--- src/rtl/interval_timer.sv ---
// Interval timer: prescaled base tick plus a loadable down-counter
// with one-shot/periodic modes, pause and abort.
module interval_timer #(
  parameter int TICK_COUNT = 27_000_000,
  parameter int PRESC_W    = 25,
  parameter int CNT_W      = 8
) (
  input  logic             clk,
  input  logic             devider_reset,
  input  logic             sync_clear,
  input  logic             abort,
  input  logic             load,
  input  logic [CNT_W-1:0] duration,
  input  logic             periodic,
  input  logic             pause,
  output logic             tick,
  output logic             expired,
  output logic [CNT_W-1:0] remaining,
  output logic             busy
);

  typedef enum logic [1:0] {
    IDLE,
    RUN,
    HOLD
  } state_t;

  localparam logic [PRESC_W-1:0] LAST = PRESC_W'(TICK_COUNT - 1);

  state_t             state;
  logic [PRESC_W-1:0] presc;
  logic [CNT_W-1:0]   dur_q;
  logic               per_q;
  logic               wrap;
  logic [PRESC_W-1:0] presc_inc;

  assign wrap      = (presc == LAST);
  assign presc_inc = wrap ? '0 : presc + PRESC_W'(1);

  // Prescaler, interval FSM and registered outputs, one edge priority chain
  always_ff @(posedge clk or posedge devider_reset) begin
    if (devider_reset) begin
      state     <= IDLE;
      presc     <= '0;
      dur_q     <= '0;
      per_q     <= 1'b0;
      tick      <= 1'b0;
      expired   <= 1'b0;
      remaining <= '0;
      busy      <= 1'b0;
    end else begin
      tick    <= 1'b0;
      expired <= 1'b0;
      if (abort) begin
        // Cancel silently; the prescaler keeps free-running.
        state     <= IDLE;
        remaining <= '0;
        busy      <= 1'b0;
        presc     <= presc_inc;
        tick      <= wrap;
      end else if (load) begin
        presc <= '0;
        dur_q <= duration;
        per_q <= periodic;
        if (duration == '0) begin
          state     <= IDLE;
          remaining <= '0;
          busy      <= 1'b0;
          expired   <= 1'b1;
        end else begin
          state     <= pause ? HOLD : RUN;
          remaining <= duration;
          busy      <= 1'b1;
        end
      end else if (sync_clear) begin
        presc <= '0;
      end else if (pause && state != IDLE) begin
        // Hold: prescaler and count frozen, no tick.
        state <= HOLD;
      end else begin
        presc <= presc_inc;
        tick  <= wrap;
        if (state != IDLE) begin
          state <= RUN;
          if (wrap) begin
            if (remaining > CNT_W'(1)) begin
              remaining <= remaining - CNT_W'(1);
            end else begin
              expired <= 1'b1;
              if (per_q) begin
                remaining <= dur_q;
              end else begin
                remaining <= '0;
                state     <= IDLE;
                busy      <= 1'b0;
              end
            end
          end
        end
      end
    end
  end

endmodule

--- config.mk ---
export PLATFORM = asap7
export DESIGN_NAME = interval_timer
export DESIGN_NICKNAME = d
export VERILOG_FILES = /design/src/rtl/interval_timer.sv
export SDC_FILE = /design/constraint.sdc
export NUM_CORES = 1
export LEC_CHECK = 0
export ABC_CLOCK_PERIOD_IN_PS = 355
export BUFFER_PORTS_ARGS = -buffer_cell BUFx2_ASAP7_75t_R
export CAP_MARGIN = 15
export CORE_MARGIN = 1.5
export CORE_UTILIZATION = 30
export CORNER = BC
export CTS_CLUSTER_DIAMETER = 8
export CTS_CLUSTER_SIZE = 14
export DETAILED_ROUTE_END_ITERATION = 16
export MAX_ROUTING_LAYER = M5
export PLACE_DENSITY = 0.48
export SLEW_MARGIN = 20
export SYNTH_ARGS = -nofsm -noshare
export SYNTH_HDL_FRONTEND = slang
export SYNTH_SLANG_ARGS = --single-unit
export TNS_END_PERCENT = 5
--- constraint.sdc ---
# times in ps, capacitances in fF
create_clock -name clk -period 355 [get_ports clk]
set_clock_uncertainty 15 [all_clocks]
set_input_delay 35.5 -clock clk [delete_from_list [all_inputs] [get_ports clk]]
set_output_delay 35.5 -clock clk [all_outputs]
set_load 10 [all_outputs]
# Word level (Yosys, flattened, before mapping)
# Cells that the tools add are included.
classes:
  order_cmp: 1
  reduce_logical: 10
  bitwise_logic: 1
  mux: 45
  eq_ne: 6
  n_addsub: 2
ops:
  columns: ["cell", "n"]
  rows:
  - ["$mux 25", 5]
  - ["$mux 8", 9]
  - ["$add 25x1->25 const B", 1]
  - ["$eq 25x25->1 const B", 1]
  - ["$mux 1", 24]
  - ["$mux 2", 7]
  - ["$ne 3x3->1 const B", 3]
  - ["$gt 8x1->1 const B", 1]
  - ["$logic_not 8->1", 1]
  - ["$sub 8x1->8 const B", 1]
  - ["$reduce_and 6->1", 1]
  - ["$reduce_bool 3->1", 2]
  - ["$ne 4x4->1 const B", 1]
  - ["$reduce_and 2->1", 2]
  - ["$reduce_and 4->1", 1]
  - ["$reduce_bool 4->1", 1]
  - ["$ne 3x1->1 const B", 1]
  - ["$reduce_bool 2->1", 1]
  - ["$logic_and 1x1->1", 1]
  - ["$not 1->1", 1]
totals:
  register_bits: 47
  output_inout_bits: 11
  inputBits: 15
  wordCells: 73

# Longest topological paths before layout
# Gate-level depths: netlist of run 1.
logic_depth:
  depth_word: 8
  depth_mapped: 7
  mapped_depth_nobuf: 5

# Worst setup path after synthesis of run 1
# No wires, ideal clock.
synth_timing:
  path_type: "register -> register"
  startpoint: "register presc[10]"
  endpoint: "register presc[11]"
  arrival_ps: 210.4
  t_required_ps: 334.1
  path_stages_with_launch: 7
  n_path_buf: 1
  setup_time_ps: 5.9
  slack_ps: 123.6
  path_cell_list: "DFFASRHQNx1 > OR4x1 > OR4x1 > OR4x1 > AO21x2 > BUFx6f > OA211x2"
synth_between:
  elab_chain_cells: 6
  elab_cells_between_ends: 7
  cone_classes: "add/sub: 1; eq/ne: 1; mux: 5"
synth_lines:
  columns: ["element", "line_no", "source"]
  rows:
  - ["start: declaration", "31", "logic [PRESC_W-1:0] presc;"]
  - ["start signal: assignment", "59", "presc <= presc_inc;"]
  - ["start signal: assignment", "81", "presc <= presc_inc;"]
  - ["$add 25x1->25 or $eq 25x25->1 (tied branches)", "38, 37", null]
  - ["$mux 25 (*)", "38", "assign presc_inc = wrap ? '0 : presc + PRESC_W'(1);"]
  - ["$mux 25", "77", "end else if (pause && state != IDLE) begin"]
  - ["$mux 25", "75", "end else if (sync_clear) begin"]
  - ["$mux 25", "61", "end else if (load) begin"]
  - ["$mux 25 (*)", "54", "if (abort) begin"]
# Every way passes the cells marked *; elsewhere a longest branch is shown, timed or not. The select of a mux whose other input is x is not followed.
# A chain may end at the register's enable or synchronous reset.

# Worst setup path in the final report of run 1
layout_timing:
  startpoint: "register presc[14]"
  endpoint: "register presc[15]"
# Same word-level chain as after synthesis.

==> flow_summary_export.csv, run 1 <==
group,metric,value,unit
setup_path,crit_path_end_kind,"flop",
synthesis,yosysTopAreaCell,"DFFASRHQNx1",
die,row_count,42,
clocking,hold_buffers,4,
timing,setup_tns,0,ps
die,die-area,213,um2
layout,instances_no_fill,440,
clocking,clock-sinks,47,
drt,vias_per_cell,6.64,
timing,hold_viol_final,0,
power,internal_power,0.249,mW
synthesis,async_reset_ff_share,100,%
timing,clock.fmax,3470,MHz
timing,fin_crit_sh,81.1,%
power,share_comb_of_total_power,33.4,%
synthesis,yosysWarnings,1,
global_route,grt_max_degree,48,
synthesis,synth_compound_area_share,24.9,%
power,total_leakage_power,21.3,nW
place,port_buffers,25,
drt,avgRoutedWirePerCell,1.99,um
drt,route.m3.wl,399,um
power,power.density,8720,nW/um2
outcome,status,"finished, final reports clean",
timing,worst_slew_pin_slew,117,ps
synthesis,synthTopCellsByCount,"47 x DFFASRHQNx1, 29 x INVx1, 25 x OA211x2",
synthesis,ys_types,30,
synthesis,synth-simple-area-share,21.6,%
drt,dr_wl_m4,47,um
die,io_pins,26,
setup_path,crit_path_start_kind,"flop",
die,core-area,131,um2
clocking,cts_tree,"done",
global_route,grt-ovfl-total,0,
drt,drt_iter0_markers,93,
layout,antennaDiodeCount,0,
power,netSwitchingFraction,39.2,%
die,start_util,30.7,%
place,hpwlAfterDp,620,um
global_route,grt_usage,6.79,%
timing,slew_violations,0,
place,placedCellCount,427,
place,gp_congestion,0.560,
run,drv_cap,0,
synthesis,synth_xor_area_share,3.19,%
die,fp.dieH,14.6,um
clocking,cts_setup_buffers,0,
drt,remaining_drc_errors,0,
layout,drive_gt1_share,32.3,%
clocking,cts_resized,0,
synthesis,synth_comb_area_leader,"compound AO/OA/AOI/OAI gates",
clocking,cts_buffer_depth,2,
power,pwr-share-seq,40.1,%
setup_path,arrival,316,ps
drt,drt_pass1_iterations,3,
worst_hold_path,hold_path.class,"primary input to flop",
power,clock_power_share,26.5,%
synthesis,yosys-top-cells-area,"DFFASRHQNx1 44%, OA211x2 7.2%, OAI21x1 5.8%",
layout,final_nets,370,
global_route,grt_pass1_wl,1400,um
layout,nFillCells,653,
drt,wirelength,874,um
power,ir_drop,1.71,mV
clocking,cts_made_buffers,5,
synthesis,avgSynthCellArea,0.143,um2
synthesis,ys.flop_type,"DFFASRHQNx1",
setup_path,worstSetupPathType,"flop to flop",
timing,rsz0062_at_grt,"no",
power,p_sw,0.160,mW
synthesis,postSynthCellCount,282,
clocking,ctsHtreeMaxLevel,2,
synthesis,yosys.area_share.adder,0,%
setup_path,worst-path-max-fanout,25,
die,fp.dieW,14.6,um
clocking,clk_pin_slew,21,ps
global_route,grt_pass1_vias,2697,
timing,relSlewSlack,63.5,%
clocking,cts_root_buf,"BUFx4",
layout,synthToLayoutAreaGrowth,16.4,%
synthesis,synth_top_area_share,44.2,%
synthesis,ys_seq_elements,47,
synthesis,ys_seq_area_share,44.2,%
setup_path,critPathRequiredTime,383,ps
timing,min_period,288,ps
timing,setup_viol,0,
clocking,clkLatencyLatePin,44,ps
synthesis,netlist_area,40.3,um2
drt,wl_m2,398,um
synthesis,yosysMostFrequentCell,"DFFASRHQNx1",
drt,num_vias,2922,
drt,antenna_left,0,
-- critical path: stages, from the launching register on --
cell         delay [ps]
DFFASRHQNx1          57
OR4x1                41
OR2x2                22
OR4x1                52
AO21x2               51
OA211x2              41
-- cells by family (layout without fill, tap and decap cells) --
group,count (synthesis),in the layout
AO/OA/AOI/OAI,88,88
XOR/XNOR,8,8
buffers and inverters,43,71
flip-flops,47,47
other,1,47
AND/OR/NAND/NOR,95,95
-- power groups by stage --
stage / clock (mW) / sequential [mW] / combinational, mW
after global routing: 0.118 / 0.165 / 0.142
after detailed placement: 0 / 0.168 / 0.135
after CTS: 0.113 / 0.164 / 0.136
final: 0.108 / 0.164 / 0.137
after global placement: 0 / 0.168 / 0.135
after floorplan: 0 / 0.166 / 0.115
-- worst paths after layout --
path                               start         to  depth (start not counted)  slack (ps)
max in group asynchronous  devider_reset  presc[19]                          3         291
setup reg to reg               presc[14]  presc[15]                          5          67
hold reg to reg                 dur_q[6]   dur_q[6]                          2          34
hold / removal               duration[7]   dur_q[7]                          3           4
min in group asynchronous  devider_reset   state[1]                          3           5
setup / recovery               presc[14]  presc[15]                          5          67
-- layer usage --
layer / part of all wire [%] / GRT usage [%] / vias to the layer above
M7: 0 / - / -
M6: 0 / - / 0
M5: 3.3 / 1.83 / 0
M4: 5.4 / 1.45 / 27
M3: 46 / 9.17 / 113
M2: 46 / 13.2 / 1666
M1: - / - / 1116
-- final cells by class --
cell class	count	area [um2]	share of cell area, %
clock inverters	2	0.146	0.311
repair buffers	34	2.54	5.41
inverters	29	1.27	2.71
multi-input cells	191	20.0	42.7
flip-flops and latches	47	17.8	38.0
tie cells	47	2.06	4.39
well taps	84	2.45	5.23
clock buffers	6	0.583	1.24
-- cells in the final DEF (no fill, tap or decap), drive strengths merged --
cell and instances:
NAND2 11, OR3 22, AO32 6, INV 31
XNOR2 3, OAI21 20, XOR2 5, NOR2 4
AO22 2, OR4 14, AO33 1, NAND3 1
AO221 3, AO21 12, OR5 2, AO31 1
OA211 25, TIEHI 47, OR2 16, AND3 13
OA21 13, BUF 40, AND2 8, AND4 4
AOI21 4, OAI22 1, DFFASRHQN 47
-- per-stage QoR --
step | utilization (%) | area [um2] | total power, mW | setup WS (ps) | hold WS [ps]
2_1_floorplan | - | 42.3 | 0.281 | 124 | 25.4
3_3_place_gp | 34.9 | 45.8 | 0.303 | 72.4 | 32.6
3_5_place_dp | 34.9 | 45.8 | 0.302 | 70.1 | 33.6
4_1_cts | 35.7 | 46.8 | 0.413 | 67.5 | 1.31
5_1_grt | 35.8 | 46.9 | 0.425 | 56.6 | 1.93
6_report | 35.8 | 46.9 | 0.409 | 67.0 | 4.42
-- state kept, by name (all words and copies together) (netlist names) --
name,cells
presc,25
dur_q,8
remaining,8
state,2
busy,1
expired,1
per_q,1
tick,1
No activity file was read; power rests on OpenSTA's default activity.
==> run 2: changes to the inputs <==
--- a/config.mk
+++ b/config.mk
@@ -5,7 +5,8 @@
 export SDC_FILE = /design/constraint.sdc
 export NUM_CORES = 1
 export LEC_CHECK = 0
-export ABC_CLOCK_PERIOD_IN_PS = 355
+export ABC_AREA = 1
+export ABC_CLOCK_PERIOD_IN_PS = 270
 export BUFFER_PORTS_ARGS = -buffer_cell BUFx2_ASAP7_75t_R
 export CAP_MARGIN = 15
 export CORE_MARGIN = 1.5
==> constraint.sdc (replaced) <==
# times in ps, capacitances in fF
create_clock -name clk -period 270 [get_ports clk]
set_clock_uncertainty 15 [all_clocks]
set_input_delay 27 -clock clk [delete_from_list [all_inputs] [get_ports clk]]
set_output_delay 27 -clock clk [all_outputs]
set_load 10 [all_outputs]
==> flow_summary_export.csv, run 2 <==
group,metric,value,unit
drt,num_vias,3156,
timing,rsz0062_at_grt,"no",
outcome,status,"finished, final reports clean",
layout,seq_area,17.8,um2
synthesis,postSynthCellCount,356,
clocking,ctsHtreeMaxLevel,2,
timing,min_period,232,ps
layout,drive_gt1_share,23.1,%
drt,antenna_left,0,
setup_path,r2r_cells,9,
drt,drt_iter0_markers,78,
drt,vias_per_cell,5.84,
clocking,cts_resized,0,
layout,antennaDiodeCount,0,
layout,instances_no_fill,540,
clocking,clk_pin_slew,19,ps
clocking,cts_made_buffers,5,
drt,remaining_drc_errors,0,
timing,clock.fmax,4300,MHz
die,core-area,151,um2
setup_path,arrival,250,ps
die,die-area,240,um2
layout,final_common_cell,"NAND2x1",
drt,wirelength,919,um
timing,worst_slew_pin_slew,117,ps
die,io_pins,26,
synthesis,synth_top_area_share,38.1,%
synthesis,ys_types,29,
layout,largest_reg_flops,25,
run,drv_cap,0,
global_route,grt-ovfl-total,0,
layout,largest-register,"presc",
clocking,cts_root_buf,"BUFx4",
setup_path,r2r-end,"presc[18]",
synthesis,ys_seq_area_share,38.1,%
clocking,cts_tree,"done",
timing,relSlewSlack,63.6,%
setup_path,worstSetupPathType,"flop to flop",
setup_path,r2r_start,"presc[3]",
power,ir_drop,2.75,mV
die,fp.dieW,15.5,um
setup_path,crit_path_end_kind,"flop",
clocking,clkLatencyLatePin,45,ps
timing,setup_viol,0,
setup_path,rrSetupSlack,38,ps
place,hpwlAfterDp,684,um
die,fp.dieH,15.5,um
timing,fin_crit_sh,86.0,%
synthesis,yosysMostFrequentCell,"NAND2x1",
synthesis,yosys-top-cells-area,"DFFASRHQNx1 38%, NAND2x1 11%, NOR2x1 7.7%",
timing,slew_violations,0,
place,gp_congestion,0.549,
die,row_count,45,
setup_path,critPathRequiredTime,287,ps
timing,setup_tns,0,ps
layout,top_regs,"presc: 25 flops, dur_q: 8 flops, remaining: 8 flops",
power,power.density,10800,nW/um2
global_route,grt_pass1_wl,1500,um
synthesis,avgSynthCellArea,0.131,um2
synthesis,yosysTopAreaCell,"DFFASRHQNx1",
layout,nFillCells,784,
synthesis,ys.flop_type,"DFFASRHQNx1",
layout,synthToLayoutAreaGrowth,18.2,%
synthesis,async_reset_ff_share,100,%
setup_path,worst-path-max-fanout,25,
power,total_leakage_power,25.4,nW
global_route,grt_max_degree,48,
drt,avgRoutedWirePerCell,1.70,um
layout,multi_input_area,25.4,um2
synthesis,ys_seq_elements,47,
layout,layout_common_cells,"57 x NAND2x1, 56 x INVx1, 47 x DFFASRHQNx1, 47 x TIEHIx1, 44 x BUFx2",
drt,drt_pass1_iterations,3,
die,start_util,31.0,%
place,placedCellCount,514,
setup_path,crit_path_start_kind,"flop",
timing,hold_viol_final,0,
clocking,clock-sinks,47,
global_route,grt_pass1_vias,2991,
synthesis,yosysWarnings,1,
worst_hold_path,hold_path.class,"primary input to asynchronous set/reset pin",
layout,final_nets,465,
clocking,cts_buffer_depth,2,
synthesis,synthTopCellsByCount,"57 x NAND2x1, 56 x INVx1, 47 x DFFASRHQNx1",
synthesis,netlist_area,46.7,um2
place,port_buffers,25,
clocking,cts_setup_buffers,0,
global_route,grt_usage,6.31,%
[run 2: cells by family (layout without fill, tap and decap cells)]
| family | after synthesis | in the layout | synth area share (%) |
|---|---|---|---|
| simple gates | 171 | 171 | 36.9 |
| buf+inv | 67 | 115 | 7.49 |
| compound gates | 66 | 66 | 16.0 |
| flops | 47 | 47 | 38.1 |
| xor+xnor | 4 | 4 | 1.37 |
| other cells | 1 | 47 | 0.0936 |
[run 2: worst max-delay path, stage by stage, from the launching register on]
cell and delay (ps):
DFFASRHQNx1 56, NOR2x2 17, NAND2x2 14, NOR2x2 17, NAND2x2 15, NOR2x2 16, OAI21x1 13, BUFx6f 25
OAI21x1 17, NOR2x2 8
[run 2: what timing repair did]
item | in CTS | in global routing
endpoints found under the setup margin | 0 | 0
hold endpoints to repair | 18 | 1
hold buffers | 18 | 1
[run 2: metal layers]
layer / global-route usage [%] / up-vias / wire length (um)
M1: - / 1265 / -
M2: 11.8 / 1775 / 427
M3: 8.81 / 97 / 415
M4: 1.57 / 19 / 49
M5: 1.57 / 0 / 27
M6: - / 0 / 0
M7: - / - / 0
[run 2: how the worst max path moves through the flow]
stage	from	endpoint	slack (ps)	cells past startpoint
after floorplan	presc[3]	presc[11]	41	8
after global placement	presc[3]	presc[18]	40	9
after detailed placement	load	presc[11]	38	9
after CTS	presc[3]	remaining[6]	37	9
after global routing	presc[3]	remaining[0]	29	9
final	presc[3]	presc[18]	38	9
[run 2: through the flow]
step                instance area, um2  setup slack, ps  hold WS (ps)  util [%]  power, mW
global route                      55.2             29.2         0.824      36.6      0.623
global placement                  52.9             40.0          25.7      35.1      0.422
detailed placement                52.9             37.7          26.3      35.1      0.423
floorplan                         48.7             41.3          14.9         -      0.395
CTS                               55.1             37.2       0.00665      36.5      0.604
finish                            55.2             37.7         0.701      36.6      0.597
[run 2: cell type report]
class	instances	share of cell area, %
multi-input cells	241	45.9
flip-flops and latches	47	32.3
repair buffers	51	7.02
well taps	90	4.75
inverters	57	4.62
tie cells	47	3.72
clock buffers	7	1.66
[run 2: power by group]
group          switching (mW)  internal (mW)
logic                   0.131         0.0790
clock network          0.0865         0.0862
registers              0.0209          0.193
total                   0.238          0.358
==> run 3: changes to the inputs <==
--- a/config.mk
+++ b/config.mk
@@ -6,7 +6,7 @@
 export NUM_CORES = 1
 export LEC_CHECK = 0
 export ABC_AREA = 1
-export ABC_CLOCK_PERIOD_IN_PS = 270
+export ABC_CLOCK_PERIOD_IN_PS = 210
 export BUFFER_PORTS_ARGS = -buffer_cell BUFx2_ASAP7_75t_R
 export CAP_MARGIN = 15
 export CORE_MARGIN = 1.5
@@ -15,8 +15,9 @@
 export CTS_CLUSTER_DIAMETER = 8
 export CTS_CLUSTER_SIZE = 14
 export DETAILED_ROUTE_END_ITERATION = 16
+export HOLD_SLACK_MARGIN = 2.0
 export MAX_ROUTING_LAYER = M5
-export PLACE_DENSITY = 0.48
+export PLACE_DENSITY = 0.49
 export SLEW_MARGIN = 20
 export SYNTH_ARGS = -nofsm -noshare
 export SYNTH_HDL_FRONTEND = slang
==> constraint.sdc (replaced) <==
# times in ps, capacitances in fF
create_clock -name clk -period 210 [get_ports clk]
set_clock_uncertainty 15 [all_clocks]
set_input_delay 21 -clock clk [delete_from_list [all_inputs] [get_ports clk]]
set_output_delay 21 -clock clk [all_outputs]
set_load 10 [all_outputs]
==> flow_summary_export.csv, run 3 (same netlist as run 2, synthesis figures left out) <==
group,metric,value,unit
clocking,cts_tree,"done",
layout,top_regs,"presc: 25 flops, dur_q: 8 flops, remaining: 8 flops",
global_route,m3_usage,9.36,%
global_route,globalRoutem2Util,12.2,%
layout,drive_gt1_share,32.5,%
timing,min_period,206,ps
timing,rsz0062_at_grt,"yes",
timing,fin_crit_sh,97.9,%
die,fp.dieW,15.5,um
drt,avgRoutedWirePerCell,1.59,um
global_route,top_usage_layer,"M2",
layout,seq_area,17.8,um2
layout,instances_no_fill,597,
die,fp.dieH,15.5,um
power,total_leakage_power,32.3,nW
timing,timing.hold.ws,5.97,ps
clocking,clk_pin_slew,21,ps
drt,drt_iter0_markers,70,
die,row_count,45,
layout,design_area,60.7,um2
place,hpwlAfterDp,763,um
clocking,cts_made_buffers,5,
global_route,grt_pass1_vias,3287,
clocking,cts_buffer_depth,2,
global_route,grt_pass1_wl,1570,um
timing,slew_violations,0,
timing,relSlewSlack,64.9,%
drt,vias_per_cell,5.70,
global_route,grt_usage,6.57,%
global_route,grt_max_degree,18,
timing,hold_viol_final,0,
power,power.density,13000,nW/um2
setup_path,crit_path_end_kind,"flop",
place,gp_congestion,0.580,
layout,antennaDiodeCount,0,
drt,antenna_left,0,
timing,worst_slew_pin_slew,112,ps
clocking,clkLatencyLatePin,45,ps
outcome,status,"finished, final reports clean",
clocking,ctsHtreeMaxLevel,2,
setup_path,worst-path-max-fanout,15,
setup_path,critPathLaunch,"presc[4]",
setup_path,arrival,222,ps
power,p_total,0.792,mW
layout,synthToLayoutAreaGrowth,30.0,%
layout,nFillCells,808,
timing,clock.fmax,4860,MHz
worst_hold_path,hold_path.class,"primary input to flop",
layout,multi_input_area,25.6,um2
die,start_util,31.0,%
place,port_buffers,25,
run,drv_cap,0,
layout,final_nets,521,
place,placedCellCount,557,
timing,setup_tns,0,ps
clocking,cts_root_buf,"BUFx4",
timing,setup_viol,0,
clocking,clock-sinks,47,
setup_path,r2r_start,"presc[4]",
setup_path,crit_path_start_kind,"flop",
drt,drt_pass1_iterations,2,
global_route,grt-ovfl-total,0,
global_route,grt_util_m4,1.60,%
setup_path,crit_end,"presc[19]",
die,core-area,151,um2
setup_path,critPathRequiredTime,226,ps
power,ir_drop,3.73,mV
layout,layout_common_cells,"55 x INVx1, 55 x NAND2x1, 50 x BUFx2, 49 x BUFx3",
worst_hold_path,hold_path_depth,6,
setup_path,r2r-end,"presc[19]",
layout,largest-register,"presc",
die,die-area,240,um2
layout,largest_reg_flops,25,
drt,num_vias,3402,
worst_hold_path,hp-start,"pause",
setup_path,worstSetupPathType,"flop to flop",
drt,remaining_drc_errors,0,
setup_path,rrSetupSlack,4,ps
setup_path,r2r_cells,9,
drt,wirelength,950,um
place,placed_cell_area,57.1,um2
die,io_pins,26,
-- run 3: cell count changes in the layout (fill, tap and decap cells not counted), sizes merged --
cell	delta
INV	+1
BUF	+56
-- run 3: final cells by class --
cell class | count | share of cell area [%]
Timing Repair Buffer | 107 | 15.0
Multi-Input combinational cell | 241 | 42.2
Clock inverter | 1 | 0.144
Inverter | 57 | 4.23
Sequential cell | 47 | 29.3
Tie cell | 47 | 3.39
Clock buffer | 7 | 1.42
Tap cell | 90 | 4.32
-- run 3: worst min path at each step --
stage,end,slack (ps)
2_1_floorplan,per_q,9
3_3_place_gp,per_q,22
3_5_place_dp,per_q,22
4_1_cts,state[0],4
5_1_grt,state[0],5
6_report,state[0],6
-- run 3: what timing repair did --
| action | in CTS | in global routing |
|---|---|---|
| setup buffers | 5 | 2 |
| endpoints found under the hold margin | 36 | 0 |
| gates resized for setup | 0 | 3 |
| endpoints found under the setup margin | 11 | 24 |
| pin swaps | 1 | 8 |
| hold buffers | 25 | 0 |
-- run 3: metal layers --
metal,routed length (um),vias up
M1,-,1377
M2,432,1885
M3,433,119
M4,54,21
M5,29,0
M6,0,0
M7,0,-
-- run 3: critical path, cell delays in order (launching register included) --
cell and delay, ps:
DFFASRHQNx1 50, NOR2x2 15, NAND2x2 12, NOR2x2 13, NAND2x2 11, NOR2x2 11
OAI21x1 14, BUFx6f 19, OAI21x1 16, NOR2x2 8
-- run 3: metrics by stage --
| step | utilization, % | setup slack, ps |
|---|---|---|
| floorplan | - | -18.4 |
| global placement | 37.8 | -0.304 |
| detailed placement | 37.8 | -1.60 |
| CTS | 40.0 | -0.689 |
| global route | 40.2 | -2.23 |
| finish | 40.2 | 4.43 |
-- run 3: power by group --
part           switching (mW)  internal (mW)  total (mW)
clock                   0.115          0.103       0.218
sequential             0.0207          0.248       0.268
combinational           0.183          0.123       0.305
